===== src/rtl/mips_mem_pkg.sv =====
// Shared data-memory definitions: access size encodings, controller states and lane helpers.
package mips_mem_pkg;

    localparam logic [1:0] SIZE_B = 2'd0;
    localparam logic [1:0] SIZE_H = 2'd1;
    localparam logic [1:0] SIZE_W = 2'd2;

    typedef enum logic [1:0] {
        ST_IDLE = 2'd0,
        ST_WAIT = 2'd1,
        ST_DONE = 2'd2
    } mem_state_e;

    // Store byte-lane enables; reserved size 3 behaves as a word.
    function automatic logic [3:0] be_of(input logic [1:0] size, input logic [1:0] off);
        logic [3:0] be;
        be = 4'b1111;
        case (size)
            SIZE_B:  be = 4'b0001 << off;
            SIZE_H:  be = off[1] ? 4'b1100 : 4'b0011;
            default: be = 4'b1111;
        endcase
        return be;
    endfunction

    function automatic logic misaligned(input logic [1:0] size, input logic [1:0] off);
        logic mis;
        mis = 1'b0;
        case (size)
            SIZE_B:  mis = 1'b0;
            SIZE_H:  mis = off[0];
            default: mis = |off;
        endcase
        return mis;
    endfunction

    function automatic logic [31:0] store_lanes(input logic [1:0] size, input logic [31:0] wdata);
        logic [31:0] lanes;
        lanes = wdata;
        case (size)
            SIZE_B:  lanes = {4{wdata[7:0]}};
            SIZE_H:  lanes = {2{wdata[15:0]}};
            default: lanes = wdata;
        endcase
        return lanes;
    endfunction

endpackage


===== src/rtl/dmem_stall_ctrl_if.sv =====
// Data-memory req/ack bus between the MEM-stage controller (master) and memory (slave).
interface dmem_stall_ctrl_if;

    logic        req;
    logic        we;
    logic [31:0] addr;
    logic [3:0]  be;
    logic [31:0] wdata;
    logic        ack;
    logic [31:0] rdata;

    modport master (
        output req,
        output we,
        output addr,
        output be,
        output wdata,
        input  ack,
        input  rdata
    );

    modport slave (
        input  req,
        input  we,
        input  addr,
        input  be,
        input  wdata,
        output ack,
        output rdata
    );

endinterface


===== src/rtl/mem_load_align.sv =====
// Combinational load alignment: picks the addressed byte/half and zero/sign extends it.
module mem_load_align
    import mips_mem_pkg::*;
(
    input  logic [31:0] rdata,
    input  logic [1:0]  off,
    input  logic [1:0]  size,
    input  logic        sext,
    output logic [31:0] result
);

    logic [7:0]  byte_sel;
    logic [15:0] half_sel;

    always_comb begin
        byte_sel = rdata[7:0];
        case (off)
            2'd0:    byte_sel = rdata[7:0];
            2'd1:    byte_sel = rdata[15:8];
            2'd2:    byte_sel = rdata[23:16];
            default: byte_sel = rdata[31:24];
        endcase
        half_sel = off[1] ? rdata[31:16] : rdata[15:0];
    end

    always_comb begin
        result = rdata;
        case (size)
            SIZE_B:  result = {{24{sext & byte_sel[7]}}, byte_sel};
            SIZE_H:  result = {{16{sext & half_sel[15]}}, half_sel};
            default: result = rdata;
        endcase
    end

endmodule


===== src/rtl/dmem_stall_ctrl.sv =====
// MEM-stage data-memory access controller: issues bus requests, stalls the pipeline until
// completion or timeout, and aligns load data / steers store lanes.
module dmem_stall_ctrl
    import mips_mem_pkg::*;
#(
    parameter int unsigned TIMEOUT = 16
) (
    input  logic              clk,
    input  logic              rst_n,
    input  logic              mem_read_MEM,
    input  logic              mem_write_MEM,
    input  logic [1:0]        size_MEM,
    input  logic              sext_MEM,
    input  logic [31:0]       addr_MEM,
    input  logic [31:0]       wdata_MEM,
    dmem_stall_ctrl_if.master bus,
    output logic [31:0]       rdata_MEM,
    output logic              mem_stall_MEM,
    output logic              misalign_MEM,
    output logic              bus_err_MEM
);

    localparam int unsigned       CNT_W    = $clog2(TIMEOUT + 1);
    localparam logic [CNT_W-1:0] CNT_LAST = CNT_W'(TIMEOUT - 1);

    mem_state_e       state_q, state_d;
    logic [CNT_W-1:0] cnt_q, cnt_d;
    logic             req_q, req_d;
    logic             we_q, we_d;
    logic [31:0]      addr_q, addr_d;
    logic [3:0]       be_q, be_d;
    logic [31:0]      wdata_q, wdata_d;
    logic [31:0]      rdata_q, rdata_d;
    logic             err_q, err_d;
    logic [1:0]       ld_off_q, ld_off_d;
    logic [1:0]       ld_size_q, ld_size_d;
    logic             ld_sext_q, ld_sext_d;

    logic [1:0]  off;
    logic        access;
    logic [31:0] aligned;

    assign off          = addr_MEM[1:0];
    assign misalign_MEM = misaligned(size_MEM, off);
    assign access       = (mem_read_MEM | mem_write_MEM) & ~misalign_MEM;

    // Alignment uses the attributes latched at issue, independent of the MEM-stage inputs.
    mem_load_align u_load_align (
        .rdata  (bus.rdata),
        .off    (ld_off_q),
        .size   (ld_size_q),
        .sext   (ld_sext_q),
        .result (aligned)
    );

    always_comb begin
        state_d   = state_q;
        cnt_d     = cnt_q;
        req_d     = req_q;
        we_d      = we_q;
        addr_d    = addr_q;
        be_d      = be_q;
        wdata_d   = wdata_q;
        rdata_d   = rdata_q;
        err_d     = err_q;
        ld_off_d  = ld_off_q;
        ld_size_d = ld_size_q;
        ld_sext_d = ld_sext_q;

        unique case (state_q)
            ST_IDLE: begin
                if (access) begin
                    state_d   = ST_WAIT;
                    cnt_d     = '0;
                    req_d     = 1'b1;
                    we_d      = mem_write_MEM;
                    addr_d    = {addr_MEM[31:2], 2'b00};
                    be_d      = mem_write_MEM ? be_of(size_MEM, off) : 4'b1111;
                    wdata_d   = store_lanes(size_MEM, wdata_MEM);
                    ld_off_d  = off;
                    ld_size_d = size_MEM;
                    ld_sext_d = sext_MEM;
                end
            end
            ST_WAIT: begin
                // An ack coinciding with the last allowed cycle wins over the timeout.
                if (bus.ack) begin
                    state_d = ST_DONE;
                    req_d   = 1'b0;
                    if (!we_q) begin
                        rdata_d = aligned;
                    end
                end else if (cnt_q == CNT_LAST) begin
                    state_d = ST_DONE;
                    req_d   = 1'b0;
                    err_d   = 1'b1;
                end else begin
                    cnt_d = cnt_q + CNT_W'(1);
                end
            end
            ST_DONE: begin
                state_d = ST_IDLE;
                err_d   = 1'b0;
            end
            default: begin
                state_d = ST_IDLE;
            end
        endcase
    end

    always_ff @(posedge clk or negedge rst_n) begin
        if (!rst_n) begin
            state_q   <= ST_IDLE;
            cnt_q     <= '0;
            req_q     <= 1'b0;
            we_q      <= 1'b0;
            addr_q    <= '0;
            be_q      <= '0;
            wdata_q   <= '0;
            rdata_q   <= '0;
            err_q     <= 1'b0;
            ld_off_q  <= '0;
            ld_size_q <= '0;
            ld_sext_q <= 1'b0;
        end else begin
            state_q   <= state_d;
            cnt_q     <= cnt_d;
            req_q     <= req_d;
            we_q      <= we_d;
            addr_q    <= addr_d;
            be_q      <= be_d;
            wdata_q   <= wdata_d;
            rdata_q   <= rdata_d;
            err_q     <= err_d;
            ld_off_q  <= ld_off_d;
            ld_size_q <= ld_size_d;
            ld_sext_q <= ld_sext_d;
        end
    end

    assign bus.req   = req_q;
    assign bus.we    = we_q;
    assign bus.addr  = addr_q;
    assign bus.be    = be_q;
    assign bus.wdata = wdata_q;

    assign rdata_MEM     = rdata_q;
    assign bus_err_MEM   = err_q;
    assign mem_stall_MEM = ((state_q == ST_IDLE) & access) | (state_q == ST_WAIT);

endmodule


===== src/flat_wrapper.sv =====
// flat-port wrapper written by rule: the top's interface ports become plain ports
module dmem_stall_ctrl_flat import mips_mem_pkg::*;
#(
    parameter int unsigned TIMEOUT = 16
)
  (clk, rst_n, mem_read_MEM, mem_write_MEM, size_MEM, sext_MEM, addr_MEM, wdata_MEM, rdata_MEM, mem_stall_MEM, misalign_MEM, bus_err_MEM, bus_req, bus_we, bus_addr, bus_be, bus_wdata, bus_ack, bus_rdata);
  dmem_stall_ctrl_if bus_i ();
  input  logic clk;
  input  logic rst_n;
  input  logic mem_read_MEM;
  input  logic mem_write_MEM;
  input  logic [1:0] size_MEM;
  input  logic sext_MEM;
  input  logic [31:0] addr_MEM;
  input  logic [31:0] wdata_MEM;
  output logic [31:0] rdata_MEM;
  output logic mem_stall_MEM;
  output logic misalign_MEM;
  output logic bus_err_MEM;
  output wire logic [$bits(bus_i.req)-1:0] bus_req;
  output wire logic [$bits(bus_i.we)-1:0] bus_we;
  output wire logic [$bits(bus_i.addr)-1:0] bus_addr;
  output wire logic [$bits(bus_i.be)-1:0] bus_be;
  output wire logic [$bits(bus_i.wdata)-1:0] bus_wdata;
  input wire logic [$bits(bus_i.ack)-1:0] bus_ack;
  input wire logic [$bits(bus_i.rdata)-1:0] bus_rdata;
  assign bus_req = bus_i.req;
  assign bus_we = bus_i.we;
  assign bus_addr = bus_i.addr;
  assign bus_be = bus_i.be;
  assign bus_wdata = bus_i.wdata;
  assign bus_i.ack = bus_ack;
  assign bus_i.rdata = bus_rdata;
  dmem_stall_ctrl #(.TIMEOUT(TIMEOUT)) u_core (.clk(clk), .rst_n(rst_n), .mem_read_MEM(mem_read_MEM), .mem_write_MEM(mem_write_MEM), .size_MEM(size_MEM), .sext_MEM(sext_MEM), .addr_MEM(addr_MEM), .wdata_MEM(wdata_MEM), .bus(bus_i), .rdata_MEM(rdata_MEM), .mem_stall_MEM(mem_stall_MEM), .misalign_MEM(misalign_MEM), .bus_err_MEM(bus_err_MEM));
endmodule

===== config.mk =====
export PLATFORM = ihp-sg13g2
export DESIGN_NAME = dmem_stall_ctrl_flat
export DESIGN_NICKNAME = d
export VERILOG_FILES = /design/src/rtl/mips_mem_pkg.sv /design/src/rtl/dmem_stall_ctrl_if.sv /design/src/rtl/mem_load_align.sv /design/src/rtl/dmem_stall_ctrl.sv /design/src/flat_wrapper.sv
export SDC_FILE = /design/constraint.sdc
export NUM_CORES = 1
export LEC_CHECK = 0
export ABC_AREA = 1
export BUFFER_PORTS_ARGS = -buffer_cell sg13g2_buf_1
export CORE_MARGIN = 17
export CORE_UTILIZATION = 30
export DETAILED_ROUTE_END_ITERATION = 10
export PLACE_DENSITY = 0.5
export SETUP_SLACK_MARGIN = 0.15
export SYNTH_ARGS = -nofsm -noshare
export SYNTH_HDL_FRONTEND = slang
export SYNTH_SLANG_ARGS = --single-unit

===== constraint.sdc =====
create_clock -name clk -period 2.7 [get_ports clk]
set_input_delay 0.27 -clock clk [delete_from_list [all_inputs] [get_ports clk]]
set_output_delay 0.27 -clock clk [all_outputs]
set_load 0.02 [all_outputs]

Word-level counts from Yosys, hierarchy flattened
Index checks and enable logic that the tools add are counted.
{"block": "word_totals", "regBits": 113, "elab_cells": 70}
{"block": "classes", "add_sub_neg": 1, "eq_ne": 12, "shifts": 1, "muxes": 23, "bitwise_logic": 8, "n_reduce_logical": 13}
{"operator": "$pmux 32 s2", "count": 2}
{"operator": "$pmux 8 s3", "count": 1}
{"operator": "$mux 16", "count": 1}
{"operator": "$mux 5", "count": 3}
{"operator": "$pmux 5 s2", "count": 1}
{"operator": "$reduce_and 3->1", "count": 3}
{"operator": "$eq 2x1->1 const B", "count": 4}
{"operator": "$logic_not 2->1", "count": 4}
{"operator": "$mux 4", "count": 2}
{"operator": "$pmux 4 s2", "count": 1}
{"operator": "$mux 2", "count": 3}
{"operator": "$pmux 1 s2", "count": 3}
{"operator": "$add 5x1->5 const B", "count": 1}
{"operator": "$eq 5x4->1 const B", "count": 1}
{"operator": "$mux 1", "count": 5}
{"operator": "$and 1x1->1", "count": 4}
{"operator": "$eq 2x2->1 const B", "count": 2}
{"operator": "$ne 2x1->1 const B", "count": 2}
{"operator": "$ne 2x2->1 const B", "count": 2}
{"operator": "$pmux 2 s2", "count": 1}
{"operator": "$reduce_and 2->1", "count": 2}
{"operator": "$reduce_and 4->1", "count": 1}
{"operator": "$reduce_bool 2->1", "count": 2}
{"operator": "$shl 1x2->4 const A", "count": 1}
{"operator": "other kinds (4)", "count": 6}

Longest topological paths before layout
{"block": "depth", "word_depth": 6, "mapped_depth": 12, "depth_no_buf": 9}

Cells and area by module
Synthesis repeated with hierarchy kept, for this count alone.
{"block": "unflattened", "cells_unflattened": 631, "hier_area_um2": 10147.6}
{"module": "dmem_stall_ctrl", "n_inst": 1, "cells_each": 483, "area_each_um2": 8883.0}
{"module": "mem_load_align", "n_inst": 1, "cells_each": 148, "area_each_um2": 1264.6}

Least setup slack after synthesis
Ideal clock, no wire load.
{"block": "synth_path", "kind": "input to register", "startpoint": "input size_MEM[1]", "endpoint": "register u_core.wdata_q[24] (netlist: u_core.bus.wdata[24])", "setup_time_ns": 0.129, "t_arrival_ns": 1.002, "t_required_ns": 2.571, "path_slack_ns": 1.568, "stages": 9, "n_path_buf": 4, "cell_sequence": "buf_8 > inv_4 > nand2_2 > a22oi_1 > nand3_1 > buf_4 > buf_8 > buf_4 > o21ai_1"}
{"block": "synth_between", "elab_chain_len": 5}
{"element": "start: declaration", "line_no": "flat_wrapper.sv:12", "text": "input logic [1:0] size_MEM;"}
{"element": "$eq 2x1->1 or $logic_not 2->1 (tied branches)", "line_no": "mips_mem_pkg.sv:29, mips_mem_pkg.sv:40"}
{"element": "$pmux 1 s2", "line_no": "mips_mem_pkg.sv:29", "text": "case (size)"}
{"element": "$not 1->1", "line_no": "dmem_stall_ctrl.sv:45", "text": "assign access = (mem_read_MEM | mem_write_MEM) & ~misalign_MEM;"}
{"element": "$and 1x1->1", "line_no": "dmem_stall_ctrl.sv:45"}
{"element": "$reduce_and 2->1 (no line)"}
{"element": "end signal: assignment", "line_no": "dmem_stall_ctrl.sv:132", "text": "wdata_q <= wdata_d;"}
{"element": "end: declaration", "line_no": "dmem_stall_ctrl.sv:32", "text": "logic [31:0] wdata_q, wdata_d;"}
Parallel ways exist; a longest one is shown, timed or not.
A chain may end at the register's enable or synchronous reset.

Final worst setup path
{"block": "layout_path", "startpoint": "register u_core.state_q[1]", "endpoint": "register u_core.rdata_q[22] (netlist: u_core.rdata_MEM[22])"}
{"block": "layout_between", "elab_chain_len": 2}
{"element": "start: declaration", "line_no": "dmem_stall_ctrl.sv:26", "text": "mem_state_e state_q, state_d;"}
{"element": "start signal: assignment", "line_no": "dmem_stall_ctrl.sv:126", "text": "state_q <= state_d;"}
{"element": "$eq 2x1->1", "line_no": "dmem_stall_ctrl.sv:70", "text": "unique case (state_q)"}
{"element": "$reduce_and 3->1 (no line)"}
{"element": "end signal: assignment", "line_no": "dmem_stall_ctrl.sv:133", "text": "rdata_q <= rdata_d;"}
{"element": "end: declaration", "line_no": "dmem_stall_ctrl.sv:33", "text": "logic [31:0] rdata_q, rdata_d;"}
No other way between the ends.

==> flow_summary.ini <==
[global_route]
grt_usage = 0.0722
grt_pass1_wl_microns = 37300
grt_max_degree = 17
grt_overflow = 0
antenna_found_initial = 0
grt_pass1_vias = 5360

[sta]
drv_fanout = 1
finalSetupViolations = 0
fin_hold_ws_ps = 75.2
maxSlewViolCount = 0
skew_ps = 11.5
fin_crit_ps = 1520
slew-limit-headroom = 0.814
hold_violations = 0
period_share = 0.562
fmax_mhz = 659
worstMarginPinSlew_ps = 467
rsz0062_at_grt = false
tns_ps = 0

[clock_tree]
cts.sinks = 113
h-tree-depth = 5
hold_buffers = 0
numCtsBuffers = 49
clk_latency_ps = 370
cts_tree = built
clk_pin_slew_ps = 20
post_cts_resized = 0
ctsLongestPathBuffers = 3
cts_root_buf = buf_8
post-cts-setup-buffer-count = 0

[critical_path]
cp_num_buf_inv = 5
cp_slowest_cell = nor3_2
regToRegSetupSlack_ps = 1180
cp_data_required_time_ps = 2950
crit_chain = inv_1 > nand2_2 > nor3_2 > inv_2 > buf_1 > buf_1 > buf_1 > a21oi_1 > nor2b_1 > nor2b_1
startpoint_type = flop
max_stage_delay_ps = 260
worstSetupPathType = reg -> reg
cp.arrival_ps = 1770
crit_family = buffers and inverters
end_kind = flop
crit_top_cell = buf_1
cp_max_fo = 8

[logic_synthesis]
synthCells = 628
ys_ff_latch = 113
synth_cell_type_count = 24
syn_avg_cell_area_sq_um = 15.7
synth_ff_type = dfrbpq_1
synth_compound_area_frac = 0.159
ys_seq_area_frac = 0.561
syn-cell-area_sq_um = 9870
synth-simple-area-share = 0.191
synth_xor_xnor_area_share = 0
synth_mux_area_frac = 0
yosys_warnings = 1
synth_comb_area_leader = simple AND/OR/NAND/NOR gates

[die]
start_util = 0.307
tapCellCount = 0
die_height_microns = 215
coreArea_sq_um = 32100
io-pin-count = 209
die_area_sq_um = 46400
die_x_microns = 215
rows = 47

[pwr]
p_leak_nw = 1260
power.density_nw_per_um2 = 576
power_mw = 7.49
vdd_drop_max_mv = 5.51

[drt]
routedWlPerCell_microns = 27.3
first_pass_iters = 5
routed-via-count = 4956
first_iter_violations = 162
vias_per_cell = 5.34
antenna_left = 0
drt-total-wl_microns = 25400
drc = 0

[worst_hold_path]
hp-class = in -> reg

[final_layout]
final_cell_mix = 268 x buf_1, 119 x nand2_1, 113 x dfrbpq_1, 88 x inv_1, 76 x o21ai_1
antenna_cells = 0
nNetsFinal = 1019
area_growth_pct = 31.6
utilization = 0.404
final_common_cell = buf_1
drive_gt1_frac = 0.0657

[placement]
io_buffers = 206
routabilityCongestion = 0.595
place.detailed.hpwl_microns = 20500

[run_status]
violations = max-fanout violations
status = finished, violations left

[run]
timing.max_cap.violations = 0
## registers in the layout, summed over array words and instances, names as in the netlist, 2 cells and up
name / flops
u_core.bus.wdata: 32
u_core.rdata_MEM: 32
u_core.state_q: 2
u_core.cnt_q: 5
u_core.ld_off_q: 2
u_core.bus.be: 4
u_core.ld_size_q: 2
u_core.bus.addr: 30
## power by group
part / switching (mW) / internal [mW]
clock: 0.691 / 1.77
sequential: 0.247 / 3.17
combinational: 1.05 / 0.560
## per-layer routing
layer	vias to the layer above	routed length (microns)	global-route usage
Metal5	-	14	0
Metal4	2	132	0
Metal3	29	13100	0.133
Metal2	2205	12100	0.157
Metal1	2720	-	-
## kinds of logic (layout without fill, tap and decap cells)
family,Yosys count,count (layout)
AND/OR/NAND/NOR,238,238
AO/OA/AOI/OAI,164,164
flip-flops,113,113
buffers and inverters,112,411
other,1,2
## per-stage QoR
step | cell area [sq um] | setup slack, ps | std cells
6_report | 13000 | 1180 | 928
5_1_grt | 13000 | 1040 | 928
4_1_cts | 13000 | 1170 | 928
3_5_place_dp | 11400 | 1020 | 864
3_3_place_gp | 11400 | 1080 | 864
2_1_floorplan | 9880 | 1570 | 629
## layout make-up
type	instances	area [sq um]
Fill cell	2084	19200
Sequential cell	113	5540
Multi-Input combinational cell	402	3460
Timing Repair Buffer	270	1960
Clock buffer	49	1500
Inverter	77	434
Clock inverter	15	81.6
Tie cell	2	14.5
## synth_stat cells, types with 2 or more instances
cell        n  share of area
nor2_1     39          0.029
a21oi_1    59          0.054
nor2b_1    40          0.037
buf_8       4         0.0096
a22oi_1    21          0.023
inv_4       2         0.0022
and2_1      2         0.0018
inv_2       2         0.0015
o21ai_1    76          0.070
nand2b_1   19          0.017
nand3_1     8         0.0074
inv_1      73          0.040
buf_1      11         0.0081
buf_2       5         0.0046
nand2_2     4         0.0044
dfrbpq_1  113           0.56
a221oi_1    8          0.012
nand2_1   119          0.087
buf_4      15          0.022
nor3_1      4         0.0037
## worst register-to-register path, delay by kind of cell, from the launching register on
kind            cells  stage delay (ps)
compound gates      1               90
buf+inv             5              630
flops               1              180
simple gates        4              510
## final timing paths
kind,from,to,cells after the start
max,u_core.state_q[1],u_core.rdata_MEM[22],10
min,bus_rdata[1],u_core.rdata_MEM[1],3
max reg2reg,u_core.state_q[1],u_core.rdata_MEM[22],10
min reg2reg,u_core.bus.addr[7],u_core.bus.addr[7],2
max in group asynchronous,rst_n,u_core.rdata_MEM[3],4
min in group asynchronous,rst_n,u_core.bus.addr[7],2
(Power assumes the default switching activity.)
